File: src/rtl/cypher_access_ctrl.sv
// Shares one cypher_detector between two requesters: round-robin grant, nibble-serial
// code transfer, verdict collection, cypher programming and lockout after repeated failures.
module cypher_access_ctrl #(
  parameter logic [15:0] RESET_CYPHER = 16'h2601,
  parameter int          MAX_FAILS    = 3,
  parameter int          WAIT_CYCLES  = 4,
  parameter int          LOCK_CYCLES  = 64
) (
  input  logic        clock,
  input  logic        reset,
  input  logic        req0,
  input  logic        req1,
  input  logic [15:0] code0,
  input  logic [15:0] code1,
  input  logic        cfg_we,
  input  logic [15:0] cfg_cypher,
  output logic [15:0] det_cypher,
  output logic [3:0]  det_input,
  output logic        det_read,
  input  logic        det_detected,
  output logic        ack0,
  output logic        ack1,
  output logic        match,
  output logic        locked,
  output logic [3:0]  fail_count
);

  localparam int WW = (WAIT_CYCLES > 1) ? $clog2(WAIT_CYCLES) : 1;
  localparam int LW = (LOCK_CYCLES > 1) ? $clog2(LOCK_CYCLES) : 1;
  localparam logic [WW-1:0] WAIT_LAST  = WW'(WAIT_CYCLES - 1);
  localparam logic [LW-1:0] LOCK_LAST  = LW'(LOCK_CYCLES - 1);
  localparam logic [3:0]    FAIL_LIMIT = 4'(MAX_FAILS);

  typedef enum logic [2:0] {IDLE, SEND, CHECK, RESP, LOCK} state_t;

  state_t        state_r;
  logic [15:0]   code_r;
  logic [1:0]    nib_r;
  logic [WW-1:0] wait_r;
  logic [LW-1:0] lock_r;
  logic          last_r;
  logic          side_r;
  logic          pick1_s;
  logic [15:0]   grant_code_s;

  function automatic logic [3:0] nibble_of(input logic [15:0] code, input logic [1:0] idx);
    case (idx)
      2'd0:    return code[15:12];
      2'd1:    return code[11:8];
      2'd2:    return code[7:4];
      2'd3:    return code[3:0];
      default: return 4'd0;
    endcase
  endfunction

  // Round-robin choice: on a tie, serve the side that was not granted last.
  always_comb begin
    pick1_s = 1'b0;
    if (req0 && req1) begin
      pick1_s = ~last_r;
    end else if (req1) begin
      pick1_s = 1'b1;
    end else begin
      pick1_s = 1'b0;
    end
    grant_code_s = pick1_s ? code1 : code0;
  end

  // Main control FSM with all outputs registered.
  always_ff @(posedge clock or posedge reset) begin
    if (reset) begin
      state_r    <= IDLE;
      code_r     <= 16'd0;
      nib_r      <= 2'd0;
      wait_r     <= '0;
      lock_r     <= '0;
      last_r     <= 1'b1;
      side_r     <= 1'b0;
      det_cypher <= RESET_CYPHER;
      det_input  <= 4'd0;
      det_read   <= 1'b0;
      ack0       <= 1'b0;
      ack1       <= 1'b0;
      match      <= 1'b0;
      locked     <= 1'b0;
      fail_count <= 4'd0;
    end else begin
      case (state_r)
        IDLE: begin
          if (cfg_we) begin
            det_cypher <= cfg_cypher;
          end else if (req0 || req1) begin
            side_r    <= pick1_s;
            last_r    <= pick1_s;
            code_r    <= grant_code_s;
            det_read  <= 1'b1;
            det_input <= nibble_of(grant_code_s, 2'd0);
            nib_r     <= 2'd1;
            state_r   <= SEND;
          end else begin
            state_r <= IDLE;
          end
        end
        SEND: begin
          // nib_r wraps to 0 once the fourth nibble is on the bus.
          if (nib_r == 2'd0) begin
            det_read  <= 1'b0;
            det_input <= 4'd0;
            wait_r    <= '0;
            state_r   <= CHECK;
          end else begin
            det_input <= nibble_of(code_r, nib_r);
            nib_r     <= nib_r + 2'd1;
          end
        end
        CHECK: begin
          if (det_detected || (wait_r == WAIT_LAST)) begin
            ack0       <= ~side_r;
            ack1       <= side_r;
            match      <= det_detected;
            fail_count <= det_detected ? 4'd0 : (fail_count + 4'd1);
            state_r    <= RESP;
          end else begin
            wait_r <= wait_r + WW'(1);
          end
        end
        RESP: begin
          ack0  <= 1'b0;
          ack1  <= 1'b0;
          match <= 1'b0;
          if (fail_count == FAIL_LIMIT) begin
            locked  <= 1'b1;
            lock_r  <= '0;
            state_r <= LOCK;
          end else begin
            state_r <= IDLE;
          end
        end
        LOCK: begin
          if (lock_r == LOCK_LAST) begin
            locked     <= 1'b0;
            fail_count <= 4'd0;
            state_r    <= IDLE;
          end else begin
            lock_r <= lock_r + LW'(1);
          end
        end
        default: begin
          state_r <= IDLE;
        end
      endcase
    end
  end

endmodule

File: config.mk
export PLATFORM = asap7
export DESIGN_NAME = cypher_access_ctrl
export DESIGN_NICKNAME = d
export VERILOG_FILES = /design/src/rtl/cypher_access_ctrl.sv
export SDC_FILE = /design/constraint.sdc
export NUM_CORES = 1
export LEC_CHECK = 0
export BUFFER_PORTS_ARGS = -buffer_cell BUFx2_ASAP7_75t_R
export CORE_MARGIN = 3
export CORE_UTILIZATION = 41
export CORNER = TC
export CTS_BUF_LIST = BUFx8_ASAP7_75t_R
export DETAILED_ROUTE_END_ITERATION = 6
export PLACE_DENSITY = 0.62
export SLEW_MARGIN = 10
export SYNTH_ARGS = -nofsm -noshare
export SYNTH_HDL_FRONTEND = slang
export SYNTH_SLANG_ARGS = --single-unit
File: constraint.sdc
# times in ps, capacitances in fF
create_clock -name clock -period 320 [get_ports clock]
set_input_delay 80 -clock clock [delete_from_list [all_inputs] [get_ports clock]]
set_output_delay 80 -clock clock [all_outputs]
set_load 0.5 [all_outputs]
# Word level (Yosys, flattened, before mapping)
# Cells that the tools add are included.
dict set report word_totals {
  register_bits 56
  in_bits 54
  output_inout_bits 29
  wordCells 104
}
dict set report op_classes {
  n_addsub 4
  eq_ne 19
  mux 42
  bitwise 3
  n_reduce_logical 21
}
# operator count
set ops {}
lappend ops {{$mux W4} 6}
lappend ops {{$ne A2 B2 Y1 const B} 9}
lappend ops {{$reduce_and A3 Y1} 6}
lappend ops {{$mux W16} 1}
lappend ops {{$pmux W4 S2} 2}
lappend ops {{$mux W3} 5}
lappend ops {{$pmux W3 S5} 1}
lappend ops {{$mux W6} 2}
lappend ops {{$pmux W4 S3} 1}
lappend ops {{$pmux W6 S2} 1}
lappend ops {{$reduce_and A4 Y1} 3}
lappend ops {{$mux W1} 11}
lappend ops {{$mux W2} 5}
lappend ops {{$pmux W1 S2} 5}
lappend ops {{$reduce_bool A2 Y1} 5}
lappend ops {{$pmux W2 S2} 2}
lappend ops {{$add A6 B1 Y6 const B} 1}
lappend ops {{$eq A2 B2 Y1 const B} 3}
lappend ops {{$eq A3 B2 Y1 const B} 2}
lappend ops {{$eq A6 B6 Y1 const B} 1}
lappend ops {{$add A2 B1 Y2 const B} 2}
lappend ops {{$add A4 B1 Y4 const B} 1}
lappend ops {{$eq A4 B2 Y1 const B} 1}
lappend ops {{$reduce_and A2 Y1} 2}
lappend ops {{8 further kinds} 11}

# Depth between registers and ports, before layout
# Gate-level depths: netlist of the first run.
dict set report logic_depth {
  depth_word 6
  mapped_depth 7
  ltp_nobuf 5
}

# Least setup slack after synthesis of the first run
# Ideal clock, no wire load.
dict set report synth_path {
  path_kind {register to register}
  from {reg lock_r[0]}
  to {reg lock_r[2]}
  setup_ps 26.9
  arrival_ps 237.9
  required_time_ps 293.1
  path_slack_ps 55.2
  stages_incl_launch_ff 7
  n_path_buf 1
  synth_period_minus_slack_ps 264.8
  cell_sequence {DFFASRHQNx1 OR5x1 OR2x2 AO32x1 BUFx3 OA21x2 OAI22x1}
}
dict set report synth_between {
  elab_chain_len 3
  elab_cells_between_ends 6
  classes_between {1 x add/sub; 2 x eq/ne; 2 x mux; 1 x reduce/logical}
}
# element line_no
set synth_lines {}
lappend synth_lines {{start, declared} 40} ;# logic [LW-1:0] lock_r;
lappend synth_lines {{start signal, assigned} 145} ;# lock_r <= lock_r + LW'(1);
lappend synth_lines {{$add A6 B1 Y6 / $eq A6 B6 Y1 (equally long branches)} {145, 140}}
lappend synth_lines {{$mux W6 / $ne A2 B2 Y1 (equally long branches)} --}
lappend synth_lines {{$pmux W6 S2 / $reduce_and A3 Y1 (equally long branches)} --}
# Parallel ways exist; a longest one is shown, timed or not. The select of a mux whose other input is x is not followed.
# A chain may end at the register's enable or synchronous reset.

# Worst setup path after layout of the first run
dict set report layout_path {
  from {reg state_r[1]}
  to {reg det_input[2]}
}
dict set report layout_between {
  elab_chain_len 3
  elab_cells_between_ends 7
  classes_between {3 x eq/ne; 1 x mux; 3 x reduce/logical}
}
# element line_no
set layout_lines {}
lappend layout_lines {{start, declared} 36} ;# state_t state_r;
lappend layout_lines {{start signal, assigned} 72} ;# state_r <= IDLE;
lappend layout_lines {{start signal, assigned} 99} ;# state_r <= SEND;
lappend layout_lines {{start signal, assigned} 101} ;# state_r <= IDLE;
lappend layout_lines {{$eq A3 B1 Y1 / $logic_not A3 Y1 (equally long branches)} 88} ;# case (state_r)
lappend layout_lines {{$reduce_bool A2 Y1 (no line) / $ne A2 B2 Y1 (equally long branches)} --}
lappend layout_lines {{$reduce_and A3 Y1 (no line)} --}
lappend layout_lines {{end signal, assigned} 97} ;# det_input <= nibble_of(grant_code_s, 2'd0);
lappend layout_lines {{end signal, assigned} 112} ;# det_input <= nibble_of(code_r, nib_r);
lappend layout_lines {{end, declared} 18} ;# output logic [3:0] det_input,
# Parallel ways exist; a longest one is shown, timed or not.

==> out/results.tsv, run 1 <==
metric	value	unit
cell leakage power	0.03756	uW
CP peak stage delay	78	ps
Mapped Area	43.94	um2
Synth top area share	0.4831	
Cells after Synth	319	
postcts setup bufs	0	
Rel. slew slack	0.5547	
CTS buffer count	5	
reg-to-reg critical path startpoint	state_r[1]	
CTS Sinks	56	
io pins	83	
Synth area leader	DFFASRHQNx1	
Internal Pwr Total	648.4	uW
Die Footprint	267.4	um2
fin cells	533	
most common cell after layout, fill and taps aside	BUFx2	
Worst R2R End	det_input[2]	
Hold Vio Cnt, Final	0	
CTS HTree Levels	2	
post-synthesis simple-gate area fraction	0.1861	
R2R depth	5	
diode count	0	
post-synthesis sequential area ratio	0.4831	
clock-pin transition on the worst setup and hold timing paths	19	ps
CP Data Required Time	353	ps
GRT Residual Overflow	0	
Area Growth Syn to Fin	26.21	%
Slowest cell on crit path	DFFASRHQNx1	
Rows	37	
number of global-route vias before repair	3161	
outcome	finished clean	
crit end category	register	
warnings from Yosys	1	
DR pass1 iterations	3	
largest net degree at the start of global routing	26	
port bufs	82	
Worst-Skew Late Latency	50	ps
Max Clk Rate	3.611	GHz
Seq pwr share	0.388	
fin nets	512	
clock skew	3.058	ps
worst min path class	in -> async	
combinational share of power	0.480	
final WL	1046	um
Total GRT Usage	0.04721	
die height	16.35	um
Max-cap violations	0	
NetSw	338.3	uW
dominant cells by area after synthesis	DFFASRHQNx1 (48%), AO21x1 (7.4%), OA21x2 (6.7%)	
Crit Path Class	reg -> reg	
Setup TNS	0	ps
pwr dens	17790	nW/um2
Antenna Violating Nets Remaining	0	
syn_area_per_cell	0.1378	um2
area share of fa/ha/maj cells after synthesis	0	
drt first-iter violations	121	
CTS resizes	0	
worst setup path end	det_input[2]	
DP Cell Count	525	
initial core utilization	0.4265	
CP Max Fanout	8	
Placer Congestion	0.5338	
Final Slew Violations	0	
WP data arrival	310	ps
Synth cell types	29	
DRC	0	
Yosys reg bits	56	
Clk pwr share	0.132	
largest family of logic cells by synthesized area	compound AO/OA/AOI/OAI gates	
Core Area	103.0	um2
critical path launch point	state_r[1]	
Final Setup Violations	0	
R2R Setup Slk	43	ps
Switching Fraction	0.3429	
die width	16.35	um
post-synthesis xor/xnor area fraction	0	
ratio of cells with drive above 1 in the final layout	0.3834	
RSZ-0062 raised after global routing	no	
vias per cell	6.079	
crit path launch type	register	
clk buf depth	2	
via count	3240	
commonest non-fill, non-tap cells in the layout	BUFx2 (82), DFFASRHQNx1 (56), TIEHIx1 (56), INVx1 (52), AO21x1 (37)	
crit path cell chain	INVx1 -> OR3x1 -> AOI21x1 -> AO32x1 -> AO21x1	
slew at the pin with the worst max-slew slack	142.5	ps
post-synthesis compound-gate area fraction	0.2445	
CTS tree	built	
Root Buffer	BUFx8	
hold-fix buffer count after cts	0	
maximum vdd drop	4.950	mV
WL per Instance	1.962	um
first-pass GRT wire length	1620	um
Detail Placement HPWL	854.7	um
final worst-path cycle share	0.8653	
min cycle time layout	276.9	ps
==> Yosys cell counts (all sizes together) <==
master / n
DFFASRHQN: 56
INV: 52
AO21: 37
OA21: 29
AND2: 27
NAND2: 20
BUF: 18
OR3: 16
OA211: 12
AO32: 8
AOI21: 8
NOR2: 8
OAI21: 5
AND4: 4
OR2: 4
AND5: 3
OR4: 3
NOR3: 2
AND3: 1
AO211: 1
AOI211: 1
AOI22: 1
OAI22: 1
OR5: 1
TIEHI: 1
==> layer usage <==
metal	global-route usage	vias to the layer above	wire, um
M1	-	1287	-
M2	0.1020	1739	396
M3	0.07747	179	419
M4	0.03326	35	160
M5	0.02232	0	69
M6	0	0	0
M7	0	-	0
==> cell families after synthesis <==
group                  count (synthesis)
AOI/OAI and AO/OA                    103
buffers and inverters                 70
DFF                                   56
other                                  1
and+or+nand+nor                       89
==> how the worst min path moves through the flow <==
| stage | start | end | slack (ps) |
|---|---|---|---|
| final | reset | code_r[1] | 36 |
| after global routing | reset | code_r[1] | 36 |
| after CTS | reset | code_r[1] | 35 |
| after detailed placement | code_r[4] | code_r[4] | 59 |
| after global placement | ack1 | ack1 | 58 |
| after floorplan | ack1 | ack1 | 56 |
==> per-stage QoR <==
stage | util | cell area, um2 | hold slack, ps | total power, uW | setup WS, ps
3_3_place_gp | 0.5268 | 54.28 | 58.04 | 863.7 | 43.98
6_report | 0.5383 | 55.46 | 36.00 | 986.8 | 43.11
4_1_cts | 0.5383 | 55.46 | 35.40 | 999.2 | 43.19
3_5_place_dp | 0.5268 | 54.28 | 59.21 | 868.8 | 39.48
5_1_grt | 0.5383 | 55.46 | 36.41 | 1034 | 31.76
2_1_floorplan | - | 46.35 | 56.03 | 750.1 | 18.20
==> critical path: cells and delay by family, from the launching register on <==
kind | cells | cell delay [ps]
AO/OA/AOI/OAI | 3 | 86
flip-flops | 1 | 78
AND/OR/NAND/NOR | 1 | 59
buffers and inverters | 1 | 36
==> power groups by stage <==
stage,Clock (uW),Sequential (uW),Combinational (uW)
2_1_floorplan,0,376,374
3_3_place_gp,0,388,476
3_5_place_dp,0,389,480
4_1_cts,135,384,481
5_1_grt,140,388,506
6_report,130,383,473
==> sequential cells by signal, summed over array words and instances (netlist names) <==
register    flops
last_r          1
fail_count      4
lock_r          6
det_cypher     16
ack1            1
code_r         12
side_r          1
state_r         3
locked          1
nib_r           2
match           1
wait_r          2
det_read        1
ack0            1
det_input       4
==> final cells by class <==
class / count / area [um2]
sequential: 56 / 21.23
inverter: 52 / 2.289
multi-input combinational: 192 / 18.92
tie: 56 / 2.449
fill: 605 / 47.57
timing repair buffer: 95 / 7.232
tap: 74 / 2.158
clock inverter: 2 / 0.1312
clock buffer: 6 / 1.050
(Power assumes the default switching activity.)
==> inputs of run 2 (changes only) <==
Settings changed: CTS_BUF_LIST BUFx8_ASAP7_75t_R to default.
==> out/results.tsv, run 2 (synthesis results as in run 1) <==
metric	value	unit	change
clk buf depth	2		unchanged
Final Slew Violations	0		unchanged
Final Setup Violations	0		unchanged
max reg flops	16		unchanged
Rel. slew slack	0.5547		about the same
Largest regs	det_cypher x16, code_r x12, lock_r x6		
number of global-route vias before repair	3153		-0.25%
Fill cells	610		+0.83%
DR pass1 iterations	4		+1
min cycle time layout	282.5	ps	+5.655 ps
clock-pin transition on the worst setup and hold timing paths	47	ps	+28 ps
Worst-Skew Late Latency	59	ps	+9 ps
Worst R2R End	det_input[2]		
outcome	finished clean		
CTS HTree Levels	2		unchanged
crit path cell chain	INVx1 -> OR3x1 -> AOI21x1 -> AO32x1 -> AO21x1		
crit end category	register		
postcts setup bufs	0		unchanged
die height	16.35	um	unchanged
reg-to-reg critical path startpoint	state_r[1]		
via count	3231		-0.28%
fin area	54.98	um2	-0.87%
port bufs	82		unchanged
slew at the pin with the worst max-slew slack	142.5	ps	+0.01419 ps
maximum vdd drop	4.895	mV	-1.1%
NetSw	335.9	uW	-0.72%
Total GRT Usage	0.04711		-0.00009936
FF/Latch Area	21.23	um2	unchanged
GRT Residual Overflow	0		unchanged
Core Area	103.0	um2	unchanged
worst min path class	in -> async		
clock skew	6.834	ps	+3.776 ps
Max-cap violations	0		unchanged
Crit Path Class	reg -> reg		
Die Footprint	267.4	um2	unchanged
combinational share of power	0.500		+0.020
WL per Instance	1.955	um	-0.38%
CP peak stage delay	86	ps	+8 ps
Area Growth Syn to Fin	25.12	%	
drt first-iter violations	129		+6.6%
Clk pwr share	0.098		-0.034
RSZ-0062 raised after global routing	no		
Internal Pwr Total	610.9	uW	-5.8%
CTS resizes	0		unchanged
cell leakage power	0.03675	uW	-2.2%
DRC	0		unchanged
Setup TNS	0	ps	unchanged
most common cell after layout, fill and taps aside	BUFx2		
Detail Placement HPWL	854.7	um	unchanged
pwr dens	17220	nW/um2	-3.2%
CP Data Required Time	364	ps	+11 ps
die width	16.35	um	unchanged
first-pass GRT wire length	1614	um	-0.37%
Multi-input gate area	18.92	um2	unchanged
initial core utilization	0.4265		unchanged
WP data arrival	326	ps	+16 ps
largest net degree at the start of global routing	26		unchanged
ratio of cells with drive above 1 in the final layout	0.3856		+0.002179
CTS Sinks	56		unchanged
CTS buffer count	5		unchanged
Placed Area	54.28	um2	unchanged
R2R Setup Slk	37	ps	-6 ps
CP Max Fanout	8		unchanged
final worst-path cycle share	0.8830		+0.01767
Switching Fraction	0.3548		+0.01190
vias per cell	6.062		-0.28%
Root Buffer	BUFx2		
final WL	1042	um	-0.38%
io pins	83		unchanged
total power	946.8	uW	-4.1%
Seq pwr share	0.402		+0.014
Max Clk Rate	3.539	GHz	-2.0%
hold-fix buffer count after cts	0		unchanged
diode count	0		unchanged
Slowest cell on crit path	DFFASRHQNx1		
Placer Congestion	0.5338		unchanged
fin nets	512		unchanged
Rows	37		unchanged
Hold Vio Cnt, Final	0		unchanged
R2R depth	5		unchanged
Top reg by flops	det_cypher		
crit path launch type	register		
commonest non-fill, non-tap cells in the layout	BUFx2 (88), DFFASRHQNx1 (56), TIEHIx1 (56), INVx1 (51), AO21x1 (37)		
CTS tree	built		
Antenna Violating Nets Remaining	0		unchanged
## run 2: cell count changes in the layout (fill, tap and decap cells not counted)
cell / previous run / this run
BUFx2: 82 / 88
BUFx8: 6 / 1
INVx1: 52 / 51
## run 2: how the worst max path moves through the flow
stage	from	end	slack, ps	cells after the start
global route	state_r[1]	det_input[3]	24	5
detailed placement	req0	code_r[0]	39	6
global placement	req0	code_r[0]	44	6
finish	state_r[1]	det_input[2]	37	5
floorplan	reset	det_cypher[0]	18	1
CTS	state_r[1]	det_input[3]	36	5
## run 2: worst max-delay path: cells and delay by family, from the launching register on
| family | cells | cell delay [ps] |
|---|---|---|
| compound gates | 3 | 86 |
| buf+inv | 1 | 35 |
| flops | 1 | 86 |
| simple gates | 1 | 58 |
## run 2: routing by layer
| layer | vias to the layer above | global-route usage | part of all wire | routed length, um |
|---|---|---|---|---|
| M7 | - | 0 | 0 | 0 |
| M1 | 1287 | - | - | - |
| M3 | 173 | 0.07747 | 0.40 | 418 |
| M5 | 0 | 0.02321 | 0.066 | 69 |
| M6 | 0 | 0 | 0 | 0 |
| M2 | 1739 | 0.1007 | 0.38 | 395 |
| M4 | 32 | 0.03326 | 0.15 | 158 |
## run 2: power groups by stage
stage,sequential [uW],clock (uW),combinational [uW]
2_1_floorplan,376,0,374
3_3_place_gp,388,0,476
3_5_place_dp,389,0,480
4_1_cts,381,97.5,481
5_1_grt,386,102,506
6_report,380,93.2,473
## run 2: cell type report
class | count | area share
tap | 74 | 0.03925
multi-input combinational | 192 | 0.3442
sequential | 56 | 0.3861
timing repair buffer | 95 | 0.1315
inverter | 52 | 0.04163
clock buffer | 7 | 0.01114
clock inverter | 1 | 0.001591
tie | 56 | 0.04455
## run 2: stage by stage
stage | hold slack, ps | worst slack (ps) | instances | util
final | 20.68 | 37.45 | 533 | 0.5336
after global routing | 16.39 | 24.45 | 533 | 0.5336
after CTS | 17.64 | 35.92 | 533 | 0.5336
after detailed placement | 59.21 | 39.48 | 525 | 0.5268
after global placement | 58.04 | 43.98 | 525 | 0.5268
after floorplan | 56.03 | 18.20 | 374 | -
==> inputs of run 3 (changes only) <==
Settings changed: PLACE_DENSITY 0.62 to 0.64.
Clock period 320 ps to 240 ps, I/O delays scaled along.
==> out/results.tsv, run 3 (synthesis results as in run 1) <==
metric	value	unit	change
outcome	finished, violations left		
failing checks	setup timing		
Worst-Skew Late Latency	63	ps	+4 ps
clk buf depth	2		unchanged
io pins	83		unchanged
CP Max Fanout	3		-5
max reg flops	16		unchanged
Placer Congestion	0.5283		-1.0%
Area Growth Syn to Fin	34.64	%	
Antenna Violating Nets Remaining	0		unchanged
WL per Instance	1.898	um	-2.9%
slew at the pin with the worst max-slew slack	71.60	ps	-70.91 ps
Die Footprint	267.4	um2	unchanged
Hold Crit Start	cfg_cypher[4]		
Worst R2R End	fail_count[2]		
Total GRT Usage	0.04817		+0.001055
Hold Vio Cnt, Final	0		unchanged
RSZ-0062 raised after global routing	yes		
FF/Latch Area	21.23	um2	unchanged
Max-cap violations	0		unchanged
Multi-input gate area	19.29	um2	+1.9%
Worst Slack Setup Final	-13.05	ps	-50.50 ps
R2R depth	5		unchanged
Final Slew Violations	0		unchanged
port bufs	82		unchanged
largest net degree at the start of global routing	24		-7.7%
Top reg by flops	det_cypher		
final WL	1080	um	+3.6%
R2R Setup Slk	-13	ps	-51 ps
reg-to-reg critical path startpoint	lock_r[4]		
DRC	0		unchanged
fin nets	548		+7.0%
final worst-path cycle share	1.054		+0.1714
initial core utilization	0.4265		unchanged
maximum vdd drop	7.599	mV	+55%
crit end category	register		
commonest non-fill, non-tap cells in the layout	BUFx2 (86), DFFASRHQNx1 (56), TIEHIx1 (56), INVx1 (47), BUFx3 (42)		
ratio of cells with drive above 1 in the final layout	0.4485		+0.06286
Max Clk Rate	3.952	GHz	+12%
CP Data Required Time	289	ps	-75 ps
min cycle time layout	253.1	ps	-29.50 ps
Hold Path Sink	det_cypher[4]		
Core Area	103.0	um2	unchanged
Detail Placement HPWL	875.5	um	+2.4%
CTS Sinks	56		unchanged
WP data arrival	302	ps	-25 ps
DR pass1 iterations	3		-1
via count	3419		+5.8%
Final Setup Violations	9		+9
cell leakage power	0.04420	uW	+20%
Crit Path Class	reg -> reg		
worst min path class	in -> reg		
Hold Path Stages	2		
Root Buffer	BUFx2		
clock-pin transition on the worst setup and hold timing paths	52	ps	+5 ps
die width	16.35	um	unchanged
drt first-iter violations	68		-47%
Final Util	0.5742		+0.04061
clock skew	9.364	ps	+2.530 ps
most common cell after layout, fill and taps aside	BUFx2		
CTS HTree Levels	2		unchanged
first-pass GRT wire length	1639	um	+1.5%
number of global-route vias before repair	3218		+2.1%
vias per cell	6.009		-0.88%
CTS buffer count	5		unchanged
GRT Residual Overflow	0		unchanged
Fill cells	589		-3.4%
Rows	37		unchanged
CTS tree	built		
crit path launch type	register		
Rel. slew slack	0.7763		+0.2216
Setup TNS	-73.20	ps	-73.20 ps
pwr dens	23390	nW/um2	+36%
die height	16.35	um	unchanged
Largest regs	det_cypher x16, code_r x12, lock_r x6		
diode count	0		unchanged
-- run 3: changes by cell type in the layout (fill, tap and decap cells not counted), moves of 2 or more --
cell and delta:
BUFx10 +2, BUFx2 -2, BUFx3 +31, BUFx6f +6, INVx1 -4, INVx2 +4
NAND2x1 -2, NAND2x2 +2
-- run 3: per-layer routing --
metal | part of all wire | wire length (um) | GRT usage | up-vias
M7 | 0 | 0 | 0 | -
M6 | 0 | 0 | 0 | 0
M5 | 0.071 | 77 | 0.02589 | 0
M4 | 0.16 | 171 | 0.03428 | 38
M3 | 0.41 | 446 | 0.08238 | 184
M2 | 0.36 | 384 | 0.09722 | 1838
M1 | - | - | - | 1359
-- run 3: worst max-delay path by stage --
stage                         start       endpoint  slack (ps)
after floorplan           lock_r[0]      lock_r[2]         -25
after global placement    lock_r[4]  fail_count[3]         -10
after detailed placement  lock_r[3]  fail_count[3]         -13
after CTS                 lock_r[0]  fail_count[3]         -14
after global routing      lock_r[4]  fail_count[3]         -22
final                     lock_r[4]  fail_count[2]         -13
-- run 3: final cells by class --
class / count / share of cell area
Sequential cell: 56 / 0.3588
Multi-Input combinational cell: 192 / 0.3260
Timing Repair Buffer: 131 / 0.1816
Tie cell: 56 / 0.04140
Inverter: 52 / 0.03967
Tap cell: 74 / 0.03647
Clock buffer: 8 / 0.01602
-- run 3: report_power, final --
part / internal [uW] / switching, uW
combinational: 407 / 332
sequential: 433 / 56.4
clock: 70.2 / 85.3
-- run 3: timing repair --
action	in CTS	in global routing
resized for setup	1	13
endpoints found under the hold margin	4	0
pin swaps	4	16
endpoints found under the setup margin	14	50
setup buffers	6	5
gates cloned	0	1
hold buffers	1	0
-- run 3: through the flow --
| stage | instances | cell area (um2) | worst slack (ps) | power (uW) | hold WS, ps |
|---|---|---|---|---|---|
| CTS | 563 | 58.10 | -13.90 | 1368 | 9.058 |
| finish | 569 | 59.17 | -13.05 | 1384 | 9.842 |
| detailed placement | 548 | 56.54 | -13.12 | 1205 | 58.97 |
| global placement | 548 | 56.54 | -10.36 | 1198 | 58.63 |
| global route | 569 | 59.17 | -21.96 | 1446 | 5.079 |
| floorplan | 374 | 46.54 | -24.70 | 1007 | 56.03 |
-- run 3: worst max-delay path, stage by stage (launching register included) --
cell and delay (ps):
DFFASRHQNx1 68, OR5x1 56, OR4x1 43, AOI211x1 24, AND4x1 34, OR3x1 17
